--- src/rtl/multi_cycle_timer_pkg.sv ---
// ---------------------------------------------------------------------------
// multi_cycle_timer_pkg
//
// Purpose:
//   Shared types and constants for the multi-channel cycle timer.
//   Holds the per-channel FSM state type and the state encodings.
//
// Contents:
//   ST_IDLE/ST_RUN/ST_DONE : 2-bit state encodings
//   timer_state_t          : per-channel FSM state {IDLE, RUN, DONE}
//   is_last_cycle()        : true when a counter sits on the final cycle of a period
// ---------------------------------------------------------------------------
package multi_cycle_timer_pkg;

    localparam logic [1:0] ST_IDLE = 2'd0;
    localparam logic [1:0] ST_RUN  = 2'd1;
    localparam logic [1:0] ST_DONE = 2'd2;

    typedef enum logic [1:0] {
        IDLE = ST_IDLE,
        RUN  = ST_RUN,
        DONE = ST_DONE
    } timer_state_t;

    // A period of length target covers counts 0 .. target-1, so the last
    // cycle is the one where count equals target-1.  Widths are fixed at the
    // widest counter the block supports; callers zero-extend into it.
    function automatic logic is_last_cycle(input logic [31:0] count,
                                           input logic [31:0] target);
        return (count == (target - 32'd1));
    endfunction

endpackage

--- src/rtl/cycle_timer_ch.sv ---
// ---------------------------------------------------------------------------
// cycle_timer_ch
//
// Purpose:
//   One timer channel.  Counts a programmed number of clk cycles, then
//   pulses tick for one cycle.  One-shot channels park in DONE afterwards;
//   periodic channels start the next period straight away.
//
// Ports:
//   clk       in   1      system clock, rising edge
//   rst       in   1      asynchronous reset, active-high
//   start     in   1      start/restart pulse
//   stop      in   1      abort pulse (wins over start)
//   periodic  in   1      mode, sampled on start: 1=periodic, 0=one-shot
//   load_val  in   CNT_W  period in cycles, sampled on start (0 = do not run)
//   busy      out  1      channel is in RUN
//   tick      out  1      one-cycle pulse at each period end
//   done      out  1      sticky one-shot completion flag
//   count     out  CNT_W  current count within the period
//
// All outputs come straight from flops.
// ---------------------------------------------------------------------------
module cycle_timer_ch
    import multi_cycle_timer_pkg::*;
#(
    parameter int CNT_W = 8
) (
    input  logic             clk,
    input  logic             rst,
    input  logic             start,
    input  logic             stop,
    input  logic             periodic,
    input  logic [CNT_W-1:0] load_val,
    output logic             busy,
    output logic             tick,
    output logic             done,
    output logic [CNT_W-1:0] count
);

    localparam logic [CNT_W-1:0] CNT_ZERO = '0;
    localparam logic [CNT_W-1:0] CNT_ONE  = CNT_W'(1);

    timer_state_t     state;
    timer_state_t     state_next;
    logic [CNT_W-1:0] target;
    logic [CNT_W-1:0] target_next;
    logic [CNT_W-1:0] count_next;
    logic             mode_periodic;
    logic             mode_next;
    logic             tick_next;
    logic             busy_next;
    logic             done_next;
    logic             last_cycle;

    assign last_cycle = is_last_cycle(32'(count), 32'(target));

    // Next-state logic.  Priority is stop, then start, then normal counting.
    // A start always zeroes the counter and leaves tick_next at 0, which is
    // what suppresses the tick of an abandoned period on a restart.
    always_comb begin
        state_next  = state;
        count_next  = count;
        target_next = target;
        mode_next   = mode_periodic;
        tick_next   = 1'b0;

        if (stop) begin
            state_next = IDLE;
            count_next = CNT_ZERO;
        end else if (start) begin
            count_next = CNT_ZERO;
            if (load_val != CNT_ZERO) begin
                state_next  = RUN;
                target_next = load_val;
                mode_next   = periodic;
            end else begin
                state_next  = IDLE;
            end
        end else begin
            unique case (state)
                RUN: begin
                    if (last_cycle) begin
                        count_next = CNT_ZERO;
                        tick_next  = 1'b1;
                        if (!mode_periodic) begin
                            state_next = DONE;
                        end
                    end else begin
                        count_next = count + CNT_ONE;
                    end
                end
                IDLE: begin
                    state_next = IDLE;
                end
                DONE: begin
                    state_next = DONE;
                end
                default: begin
                    state_next = IDLE;
                    count_next = CNT_ZERO;
                end
            endcase
        end

        busy_next = (state_next == RUN);
        done_next = (state_next == DONE);
    end

    // State, counter, latched period/mode and the registered flags.
    always_ff @(posedge clk or posedge rst) begin
        if (rst) begin
            state         <= IDLE;
            count         <= CNT_ZERO;
            target        <= CNT_ZERO;
            mode_periodic <= 1'b0;
            tick          <= 1'b0;
            busy          <= 1'b0;
            done          <= 1'b0;
        end else begin
            state         <= state_next;
            count         <= count_next;
            target        <= target_next;
            mode_periodic <= mode_next;
            tick          <= tick_next;
            busy          <= busy_next;
            done          <= done_next;
        end
    end

endmodule

--- src/rtl/multi_cycle_timer.sv ---
// ---------------------------------------------------------------------------
// multi_cycle_timer
//
// Purpose:
//   NUM_CH independent cycle timers, each one-shot or periodic, plus a
//   registered all_done flag that rises once every channel has completed.
//   Used as a timeout/pacing source beside DUTs and as a run-length
//   controller in benches.
//
// Parameters:
//   NUM_CH  number of timer channels (>= 1)
//   CNT_W   counter/period width; longest period is 2**CNT_W-1 cycles
//
// Ports:
//   clk       in   1             system clock, rising edge
//   rst       in   1             asynchronous reset, active-high
//   start     in   NUM_CH        per-channel start/restart pulse
//   stop      in   NUM_CH        per-channel abort pulse
//   periodic  in   NUM_CH        per-channel mode, sampled on start
//   load_val  in   NUM_CH*CNT_W  per-channel period, ch i at [i*CNT_W +: CNT_W]
//   busy      out  NUM_CH        channel in RUN
//   tick      out  NUM_CH        one-cycle pulse at each period end
//   done      out  NUM_CH        sticky one-shot completion
//   count     out  NUM_CH*CNT_W  current count per channel
//   all_done  out  1             registered AND of done[]
//
// Configuration:
//   TIMER_TRACE_EN  when defined, adds simulation-only trace prints of each
//                   tick and of all_done rising.  Hardware is unchanged.
// ---------------------------------------------------------------------------
module multi_cycle_timer
    import multi_cycle_timer_pkg::*;
#(
    parameter int NUM_CH = 2,
    parameter int CNT_W  = 8
) (
    input  logic                    clk,
    input  logic                    rst,
    input  logic [NUM_CH-1:0]       start,
    input  logic [NUM_CH-1:0]       stop,
    input  logic [NUM_CH-1:0]       periodic,
    input  logic [NUM_CH*CNT_W-1:0] load_val,
    output logic [NUM_CH-1:0]       busy,
    output logic [NUM_CH-1:0]       tick,
    output logic [NUM_CH-1:0]       done,
    output logic [NUM_CH*CNT_W-1:0] count,
    output logic                    all_done
);

    // One channel per slice of the packed load/count buses.
    for (genvar g = 0; g < NUM_CH; g++) begin : g_ch
        cycle_timer_ch #(
            .CNT_W    (CNT_W)
        ) u_ch (
            .clk      (clk),
            .rst      (rst),
            .start    (start[g]),
            .stop     (stop[g]),
            .periodic (periodic[g]),
            .load_val (load_val[g*CNT_W +: CNT_W]),
            .busy     (busy[g]),
            .tick     (tick[g]),
            .done     (done[g]),
            .count    (count[g*CNT_W +: CNT_W])
        );
    end

    // all_done follows done[] one cycle later.  Periodic channels never set
    // done, so any periodic channel keeps this low.
    always_ff @(posedge clk or posedge rst) begin
        if (rst) begin
            all_done <= 1'b0;
        end else begin
            all_done <= &done;
        end
    end

`ifdef TIMER_TRACE_EN
    // Simulation-only trace.  The all_done line fires on the edge where the
    // flag is about to rise, so it prints exactly once per rise.
    for (genvar t = 0; t < NUM_CH; t++) begin : g_trace
        always @(posedge clk) begin
            if (!rst && tick[t]) begin
                $display("[%0d] tick time : %t", t, $time);
            end
        end
    end

    always @(posedge clk) begin
        if (!rst && (&done) && !all_done) begin
            $display("[all] all_done time : %t", $time);
        end
    end
`else
    // Trace disabled: no display code is compiled.
`endif

endmodule
--- config.mk ---
export PLATFORM = asap7
export DESIGN_NAME = multi_cycle_timer
export DESIGN_NICKNAME = d
export VERILOG_FILES = /design/src/rtl/multi_cycle_timer_pkg.sv /design/src/rtl/cycle_timer_ch.sv /design/src/rtl/multi_cycle_timer.sv
export SDC_FILE = /design/constraint.sdc
export NUM_CORES = 1
export LEC_CHECK = 0
export ABC_AREA = 1
export CELL_PAD_IN_SITES_DETAIL_PLACEMENT = 1
export CELL_PAD_IN_SITES_GLOBAL_PLACEMENT = 2
export CORE_ASPECT_RATIO = 1.25
export CORE_MARGIN = 1.2
export CORE_UTILIZATION = 42
export CORNER = BC
export CTS_CLUSTER_SIZE = 25
export DETAILED_ROUTE_END_ITERATION = 16
export DONT_BUFFER_PORTS = 1
export PLACE_DENSITY = 0.9
export SYNTH_ARGS = -nofsm -noshare
export SYNTH_HDL_FRONTEND = slang
export SYNTH_SLANG_ARGS = --single-unit
--- constraint.sdc ---
# times in ps, capacitances in fF
create_clock -name clk -period 250 [get_ports clk]
set_input_delay 25 -clock clk [delete_from_list [all_inputs] [get_ports clk]]
set_output_delay 25 -clock clk [all_outputs]
set_load 10 [all_outputs]
==> impl_results.md, run 1 <==
- Status: finished, final reports clean
- Gr ovfl total: 0
- Final Cycle Share: 94.8%
- Clock latency at the later pin of the worst-skew pair: 42 ps
- WHS: 4.16 ps
- Final Power: 640 uW
- M2 WL: 281 microns
- Critical path cell sequence: NAND2x1 > NOR2x1 > NAND2x1 > NAND2x1 > XOR2x2 > INVx1 > NAND3x1 > OAI21x1 > AOI21x1
- Die H: 13.8 microns
- CTS tree: built
- Total wire length: 880 microns
- First-pass GRT wire length: 1.45 mm
- Endpoints failing hold: 0
- Pre-CTS WS: 13.0 ps
- Hold Path End: g_ch[0].u_ch.state[0]
- Arr. time, crit path: 266 ps
- Clock transition at path regs: 18 ps
- Synthesized cell area: 43.8 sq um
- Count of buffers from port buffering: 0
- Max-cap viol count: 0
- CORE AREA: 100 sq um
- Util after Layout: 52.0%
- CTS buffer count: 5
- R2R depth: 9
- Vias/cell: 5.78
- Flip-flop and latch area: 15.5 sq um
- DIE WIDTH: 11.5 microns
- CTS resizes: 0
- Synthesized flop and latch total: 41
- Area Growth Syn to Fin: 19.3%
- ANT nets after route: 0
- Setup-failing EPs final: 0
- Max FO, Critical Path: 8
- Maximum VDD drop: 4240 uV
- Sequential element share of the synthesized area: 35.5%
- Antenna fix cells: 0
- Top cells by area, synth: DFFASRHQNx1 (36%), NAND2x1 (9.4%), XOR2x2 (8.4%)
- Drt pass-1 iters: 3
- Relative slew slack: 68.1%
- Pleak: 0.0268 uW
- DRC Markers: 0
- Syn Area/Cell: 0.137 sq um
- Critical R2R Launch: g_ch[0].u_ch.target[3]
- Hold crit path type: primary input to flip-flop
- CP top delay family: simple AND/OR/NAND/NOR gates
- All-layer global routing usage: 7.07%
- Worst R2R Setup Slack: 13 ps
- R2R Path End: g_ch[0].u_ch.count[0]
- Nets: 435
- Worst setup EP type: flip-flop
- Largest net degree at the start of global routing: 42
- Die area: 159 sq um
- Data required time of the worst path: 279 ps
- WL M3: 508 microns
- RSZ-0062 raised after global routing: no
- Yosys warnings: 1
- Syn Inst Count: 319
- Initial DRC Count: 45
- Crit-path slowest cell: DFFASRHQNx1
- Fin Setup TNS: 0 ps
- Share of the synthesized area in the top cell type: 35.5%
- Predominant post-synthesis flop cell: DFFASRHQNx1
- Least-Margin Pin Slew: 102 ps
- Clock period minus worst slack: 237 ps
- TritonCTS Sinks: 41
- Final Slew Violations: 0
- Hold_sp: start[0]
- Num rows: 41
- Startpoint Class: flip-flop
- Async set-reset flop share out of synthesis: 100%
- Synth area leader: DFFASRHQNx1
- Hold-critical path depth: 4
- Largest stage delay on the critical path: 62 ps
- # fillers: 729
- Post-route clock skew: 2.25 ps
- DR WL M4: 59 microns
- Hpwl dp: 685 microns
- Placer Congestion: 0.553
- Distinct cells, synth: 27
- Worst setup margin: 12.9 ps
- Most common cell in the netlist: INVx1
- Pwr/cell area: 12300 nW/um^2
- CTS Root Cell: BUFx4
- Synth cell count leaders: INVx1 (49), NAND2x1 (47), DFFASRHQNx1 (41)
- Max Freq: 4220 MHz
- H-tree levels: 2
- Critical path origin: g_ch[0].u_ch.target[3]
- CP most frequent cell: NAND2x1
- Max clock buf depth: 2
- Number of global-route vias before repair: 2901
- Initial core utilization: 43.6%
- Via count: 2854
- Critical path class: flip-flop to flip-flop
- Ratio of cells with drive above 1 in the final layout: 32.0%
- DR WL/cell: 1.78 microns
- IO Count: 47
- CP bufs+invs: 1
- Area used by multi-input combinational logic: 24.3 sq um
-- registers in the layout, summed over array words and instances, names as in the netlist --
register,count
g_ch.u_ch.target,16
g_ch.u_ch.count,16
g_ch.u_ch.mode_periodic,2
g_ch.u_ch.busy,1
g_ch.u_ch.tick,2
g_ch.u_ch.state,1
g_ch.u_ch.done,2
all_done,1
-- placed cells by master, fill, tap and decap left out, types with 2 or more instances in the layout --
cell type / instances
XOR2x2: 23
BUFx12: 2
INVx1: 49
BUFx4: 5
BUFx3: 22
XOR2x1: 3
NAND3x2: 4
OA21x2: 17
AND2x2: 6
XNOR2x2: 3
OR4x1: 4
DFFASRHQNx1: 41
OR5x1: 2
BUFx2: 41
TIEHIx1: 41
AOI21x1: 30
OAI21x1: 16
NOR2x1: 28
AND3x1: 4
NOR3x1: 2
NAND3x1: 11
NAND2x2: 2
NAND2x1: 47
NOR2x2: 4
AO21x1: 2
-- worst max path at each step --
stage	endpoint	cells past startpoint
CTS	g_ch[0].u_ch.count[1]	9
global placement	g_ch[0].u_ch.count[3]	9
finish	g_ch[0].u_ch.count[0]	9
floorplan	g_ch[1].u_ch.count[0]	9
detailed placement	g_ch[0].u_ch.count[1]	9
global route	g_ch[0].u_ch.count[0]	9
-- timing repair --
item / in CTS / in global routing
setup endpoints to repair: 0 / 6
setup buffers: 0 / 4
hold buffers: 40 / 0
hold endpoints to repair: 24 / 0
-- cell type report --
type / instances / share of cell area (%)
multi-input cells: 209 / 46.6
inverters: 51 / 4.36
well taps: 82 / 4.58
tie cells: 41 / 3.43
flip-flops and latches: 41 / 29.8
clock buffers: 8 / 2.01
repair buffers: 62 / 9.27
-- worst reg2reg max path: cells and delay by family (launching register included) --
family | cells | stage delay, ps
flip-flops | 1 | 62
AO/OA/AOI/OAI | 2 | 43
XOR/XNOR | 1 | 27
AND/OR/NAND/NOR | 5 | 83
buffers and inverters | 1 | 8
-- per-layer routing --
metal  vias to the layer above  part of all wire [%]  track usage (%)
M6                           0                     0                0
M2                        1593                    32             12.9
M3                         113                    58             16.9
M7                           -                     0                0
M4                          28                   6.7             2.25
M5                           0                   3.4             1.91
M1                        1120                     -                -
-- kinds of logic (layout without fill, tap and decap cells) --
group	after synthesis	after routing	share of synthesized area, %
simple gates	115	115	28.2
buf+inv	68	121	8.83
compound gates	65	65	16.6
flops	41	41	35.5
xor+xnor	29	29	10.7
other cells	1	41	0.0999
-- through the flow --
stage	instance area, sq um	std cells
final	52.2	494
after global routing	52.2	494
after CTS	51.9	490
after detailed placement	47.9	442
after global placement	47.9	442
after floorplan	45.5	359
-- power by group --
| group | internal, uW | leakage, uW | switching [uW] |
|---|---|---|---|
| Sequential | 198 | 0.00456 | 28.9 |
| Combinational | 98.6 | 0.0214 | 126 |
| Clock | 107 | 0.000881 | 81.2 |
Power figures use the tool's default switching activity.
==> run 2, diff against run 1 <==
GPL_TIMING_DRIVEN = 0   (was unset)
PLACE_DENSITY = 0.91   (was 0.9)
SYNTH_HIERARCHICAL = 1   (was unset)
SYNTH_MINIMUM_KEEP_SIZE = 0   (was unset)
==> run 2 against run 1 <==
Effect of this change: the flow now finishes with violations (hold timing); sequential power down 2%; worst setup slack got worse by 2.0 ps; clock power barely moved; utilization fell by 0.19 points.
==> impl_results.md, run 2 <==
- Status: complete, but fails checks
- Failing checks: hold timing
- Synthesized cell area: 45.7 sq um
- Area Growth Syn to Fin: 18.8%
- Ratio of cells with drive above 1 in the final layout: 26.1%
- Clock period minus worst slack: 239 ps
- WHS: -0.469 ps
- Num rows: 42
- CORE AREA: 105 sq um
- Die H: 14.1 microns
- Area used by multi-input combinational logic: 26.5 sq um
- Arr. time, crit path: 268 ps
- XOR/XNOR share of the synthesized area: 9.84%
- Async set-reset flop share out of synthesis: 100%
- Yosys warnings: 34
- Compound-gate portion of the synthesized area: 17.2%
- Synthesized flop and latch total: 41
- Syn Inst Count: 345
- Adder-Cell Fraction of Synth Area: 0%
- NetSw: 294 uW
- Drt pass-1 iters: 2
- Worst R2R Setup Slack: 11 ps
- Fin cells: 520
- Critical path class: flip-flop to flip-flop
- Placer Congestion: 0.523
- Startpoint Class: flip-flop
- Gr ovfl total: 0
- Data required time of the worst path: 279 ps
- CTS buffer count: 5
- Least-Margin Pin Slew: 125 ps
- ANT nets after route: 0
- Most frequent cells in the layout: INVx1 (52), BUFx2 (48), NOR2x1 (44)
- Clock latency at the later pin of the worst-skew pair: 42 ps
- TritonCTS Sinks: 41
- Clock power frac: 26.1%
- Largest net degree at the start of global routing: 21
- Die area: 165 sq um
- Nets: 459
- Pre-CTS WS: 8.16 ps
- Combinational power share: 43.2%
- Initial core utilization: 43.6%
- RSZ-0062 raised after global routing: no
- # fillers: 726
- Antenna fix cells: 0
- DIE WIDTH: 11.7 microns
- Synth cell count leaders: INVx1 (52), NOR2x1 (44), DFFASRHQNx1 (41)
- Pwr/cell area: 13300 nW/um^2
- Top cells by area, synth: DFFASRHQNx1 (34%), NOR2x1 (8.4%), XOR2x2 (8.4%)
- Max FO, Critical Path: 9
- H-tree levels: 2
- Internal Power: 429 uW
- Via count: 3065
- All-layer global routing usage: 7.09%
- Largest family of logic cells by synthesized area: simple AND/OR/NAND/NOR gates
- Maximum VDD drop: 4450 uV
- Switching Share: 40.6%
- Fin Setup TNS: 0 ps
- R2R Path End: g_ch[1].u_ch/count[3]
- Largest regs: g_ch.u_ch/count: 16 flops, g_ch.u_ch/target: 16 flops
- Worst setup margin: 10.9 ps
- Pleak: 0.0276 uW
- Synth area leader: DFFASRHQNx1
- Post-synthesis simple-gate area fraction: 31.0%
- Vias/cell: 5.89
- Most common cell in the netlist: INVx1
- Syn Area/Cell: 0.132 sq um
- R2R depth: 8
- Predominant post-synthesis flop cell: DFFASRHQNx1
- Critical R2R Launch: g_ch[1].u_ch/target[1]
- DR WL/cell: 1.75 microns
- Count of buffers from port buffering: 0
- Worst setup EP type: flip-flop
- Cells after DPL: 467
- Sequential share of power: 30.7%
- Endpoints failing hold: 3
- Final Slew Violations: 0
- Initial DRC Count: 50
- Hold crit path type: primary input to asynchronous set/reset pin
- Final Cycle Share: 95.6%
- Setup-failing EPs final: 0
- Commonest non-fill, non-tap cell in the layout: INVx1
- CTS tree: built
- Post-route clock skew: 2.49 ps
- First-pass GRT wire length: 1.49 mm
- DRC Markers: 0
- Share of the synthesized area in the top cell type: 34.0%
- Hpwl dp: 725 microns
- Clock transition at path regs: 18 ps
- Number of global-route vias before repair: 3172
- Distinct cells, synth: 22
- Relative slew slack: 61.1%
- Max clock buf depth: 2
- Max-cap viol count: 0
- IO Count: 47
- Flip-flop and latch area: 15.5 sq um
- Total wire length: 908 microns
- Max Freq: 4180 MHz
- Sequential element share of the synthesized area: 34.0%
- CTS Root Cell: BUFx4
==> run 2: changes by cell type in the layout (fill, tap and decap cells not counted), sizes merged, moves of 6 or more <==
cell	delta
OAI21	+14
INV	+7
NOR2	+16
AND3	+6
NAND2	-13
AO21	+16
BUF	-7
OA21	-15
AOI21	-8
==> run 2: per-stage QoR <==
stage               cell area [sq um]  util (%)  power, uW  hold WS [ps]
floorplan                        47.3         -        484          10.9
global placement                 49.8      47.5        503          11.2
detailed placement               49.8      47.5        507          11.2
CTS                              53.7      51.2        717         0.197
global route                     54.2      51.8        752          1.28
finish                           54.2      51.8        723        -0.469
==> run 2: worst max path at each step <==
stage | start | endpoint
4_1_cts | g_ch[0].u_ch/target[1] | g_ch[0].u_ch/count[5]
3_5_place_dp | g_ch[1].u_ch/target[1] | g_ch[1].u_ch/count[5]
6_report | g_ch[1].u_ch/target[1] | g_ch[1].u_ch/count[3]
3_3_place_gp | g_ch[1].u_ch/target[1] | g_ch[1].u_ch/count[3]
5_1_grt | g_ch[1].u_ch/target[1] | g_ch[1].u_ch/count[3]
2_1_floorplan | g_ch[0].u_ch/target[1] | g_ch[0].u_ch/count[0]
==> run 2: metal layers <==
metal | wire (microns) | GRT usage (%) | up-vias
M7 | 0 | 0 | -
M6 | 0 | 0 | 0
M5 | 44 | 2.28 | 0
M4 | 54 | 2.29 | 31
M3 | 524 | 17.2 | 105
M2 | 285 | 12.2 | 1711
M1 | - | - | 1218
==> run 2: power groups by stage <==
stage | registers [uW] | logic [uW] | clock network [uW]
2_1_floorplan | 222 | 261 | 0
3_3_place_gp | 227 | 276 | 0
3_5_place_dp | 227 | 280 | 0
4_1_cts | 222 | 303 | 191
5_1_grt | 224 | 328 | 200
6_report | 222 | 312 | 189
==> run 2: logic make-up after synthesis <==
family / count (synthesis)
flops: 41
other cells: 3
xor+xnor: 28
compound gates: 72
buf+inv: 68
simple gates: 133
==> run 2: area by class of cell <==
| type | instances | area share [%] |
|---|---|---|
| sequential | 41 | 28.7 |
| clock buffer | 8 | 1.94 |
| tap | 84 | 4.52 |
| buffer | 10 | 1.61 |
| timing repair buffer | 45 | 6.32 |
| multi-input combinational | 233 | 48.8 |
| inverter | 58 | 4.84 |
| tie | 41 | 3.31 |
==> run 2: timing repair <==
item / CTS / global route
resized for setup: 0 / 0
hold buffers: 39 / 0
setup endpoints to repair: 0 / 16
setup buffers: 0 / 6
hold endpoints to repair: 29 / 0
==> run 2: critical path, cell delays in order, from the launching register on <==
cell	delay, ps
DFFASRHQNx1	63
NAND3x2	37
BUFx3	20
OAI21x1	8
NAND2x1	13
XOR2x2	22
NAND2x1	15
OAI21x1	29
AOI21x1	15
==> run 3, diff against run 2 <==
CTS_CLUSTER_DIAMETER = 8   (was unset)
PLACE_DENSITY = 0.9   (was 0.91)
SLEW_MARGIN = 40   (was unset)
SYNTH_HIERARCHICAL = unset   (was 1)
SYNTH_MINIMUM_KEEP_SIZE = unset   (was 0)
==> run 3 against run 2 <==
Effect of this change: sequential share of layout area rose by 1.3 points; non-clock buffer count grew 5; cell count is 5.6% lower; worst setup slack worse by 0.29 ps; the flow now finishes without violations; die area is 3.3% lower; critical endpoint is now g_ch[0].u_ch.count[5]; wire length decreased by 3.9%; maximum frequency is 0.12% lower; sequential power is 3% lower; power decreased by 15%; first-iteration DRC count is 60% lower; global-route usage decreased by 0.20 points; combinational power fell by 22%.
==> impl_results.md, run 3 (synthesis results as in run 1) <==
- CTS tree: built
- Setup-failing EPs final: 0
- Initial core utilization: 43.6%
- Most frequent cells in the layout: BUFx2 (49), INVx1 (48), NAND2x1 (47)
- Initial DRC Count: 20
- Final Slew Violations: 0
- Max Freq: 4180 MHz
- H-tree levels: 2
- Commonest non-fill, non-tap cell in the layout: BUFx2
- Placed Area: 47.9 sq um
- Via count: 2853
- Die H: 13.8 microns
- Pleak: 0.0263 uW
- Endpoints failing hold: 0
- Number of global-route vias before repair: 2937
- ANT nets after route: 0
- Cells after DPL: 441
- Ratio of cells with drive above 1 in the final layout: 31.8%
- Relative slew slack: 56.4%
- DR WL/cell: 1.78 microns
- Hpwl dp: 677 microns
- Drt pass-1 iters: 3
- Die area: 159 sq um
- Num rows: 41
- Util after Layout: 51.7%
- Antenna fix cells: 0
- DIE WIDTH: 11.5 microns
- Largest regs: g_ch.u_ch.count: 16 flops, g_ch.u_ch.target: 16 flops
- Nets: 433
- Data required time of the worst path: 279 ps
- Vias/cell: 5.81
- DRC Markers: 0
- # fillers: 732
- Fin Setup TNS: 0 ps
- Final Cycle Share: 95.7%
- Max-cap viol count: 0
- Critical path origin: g_ch[0].u_ch.target[2]
- Worst R2R Setup Slack: 11 ps
- R2R Path End: g_ch[0].u_ch.count[5]
- R2R depth: 8
- Maximum VDD drop: 4250 uV
- Arr. time, crit path: 268 ps
- Placer Congestion: 0.538
- Clock transition at path regs: 18 ps
- IO Count: 47
- Crit path to: g_ch[0].u_ch.count[5]
- Hold crit path type: primary input to flip-flop
- Max FO, Critical Path: 8
- CTS buffer count: 5
- Pwr/cell area: 11800 nW/um^2
- Clock latency at the later pin of the worst-skew pair: 42 ps
- Critical R2R Launch: g_ch[0].u_ch.target[2]
- Post-route clock skew: 2.74 ps
- All-layer global routing usage: 6.90%
- Critical path class: flip-flop to flip-flop
- Startpoint Class: flip-flop
- Fin cells: 491
- Count of buffers from port buffering: 0
- Largest net degree at the start of global routing: 42
- Clock period minus worst slack: 239 ps
- Worst setup EP type: flip-flop
- Status: finished, final reports clean
- TritonCTS Sinks: 41
- Least-Margin Pin Slew: 140 ps
- Final instance area: 51.9 sq um
- First-pass GRT wire length: 1.42 mm
- Total wire length: 873 microns
- CTS Root Cell: BUFx4
- Area Growth Syn to Fin: 18.6%
- CTS resizes: 0
- Gr ovfl total: 0
- RSZ-0062 raised after global routing: no
- Max clock buf depth: 2
- CORE AREA: 100 sq um
## run 3: critical path: stages, from the launching register on
cell         delay [ps]
DFFASRHQNx1          61
NAND3x2              33
NOR2x2               22
XOR2x2               28
NAND2x1              10
AOI21x1              11
NAND2x1              16
OAI21x1              28
AOI21x1              15
## run 3: report_power, final
part | internal (uW) | switching (uW) | total [uW]
registers | 198 | 17.5 | 216
clock network | 77.1 | 80.2 | 157
logic | 103 | 139 | 242
total | 379 | 236 | 615
## run 3: stage by stage
stage	hold slack [ps]	setup WS, ps	power, uW
2_1_floorplan	26.6	29.8	421
3_3_place_gp	27.0	13.3	435
3_5_place_dp	27.2	10.6	437
4_1_cts	1.47	6.99	615
5_1_grt	1.96	1.77	637
6_report	3.16	10.6	615
## run 3: routing by layer
| metal | global-route usage, % | up-vias | wire length [microns] |
|---|---|---|---|
| M1 | - | 1117 | - |
| M2 | 12.0 | 1602 | 274 |
| M3 | 16.7 | 102 | 502 |
| M4 | 2.38 | 32 | 64 |
| M5 | 2.06 | 0 | 33 |
| M6 | 0 | 0 | 0 |
| M7 | 0 | - | 0 |
## run 3: cell type report
class                      instances  area, sq um  area share, %
sequential                        41         15.5           29.9
tie                               41         1.79           3.45
clock inverter                     1       0.0729          0.140
multi-input combinational        209         24.3           46.8
clock buffer                       6        0.744           1.43
tap                               82         2.39           4.61
buffer                            17         1.59           3.06
timing repair buffer              43         3.18           6.12
inverter                          51         2.29           4.41
## run 3: worst min path at each step
stage                 from                         end  depth (start not counted)
2_1_floorplan  periodic[0]  g_ch[0].u_ch.mode_periodic                          2
3_3_place_gp   periodic[1]  g_ch[1].u_ch.mode_periodic                          2
3_5_place_dp   periodic[1]  g_ch[1].u_ch.mode_periodic                          2
4_1_cts           start[0]       g_ch[0].u_ch.state[0]                          4
5_1_grt           start[0]       g_ch[0].u_ch.state[0]                          4
6_report          start[0]       g_ch[0].u_ch.state[0]                          4
## run 3: what timing repair did
action / in CTS / in global routing
hold buffers: 40 / 0
setup endpoints to repair: 0 / 4
hold endpoints to repair: 31 / 0
setup buffers: 0 / 3
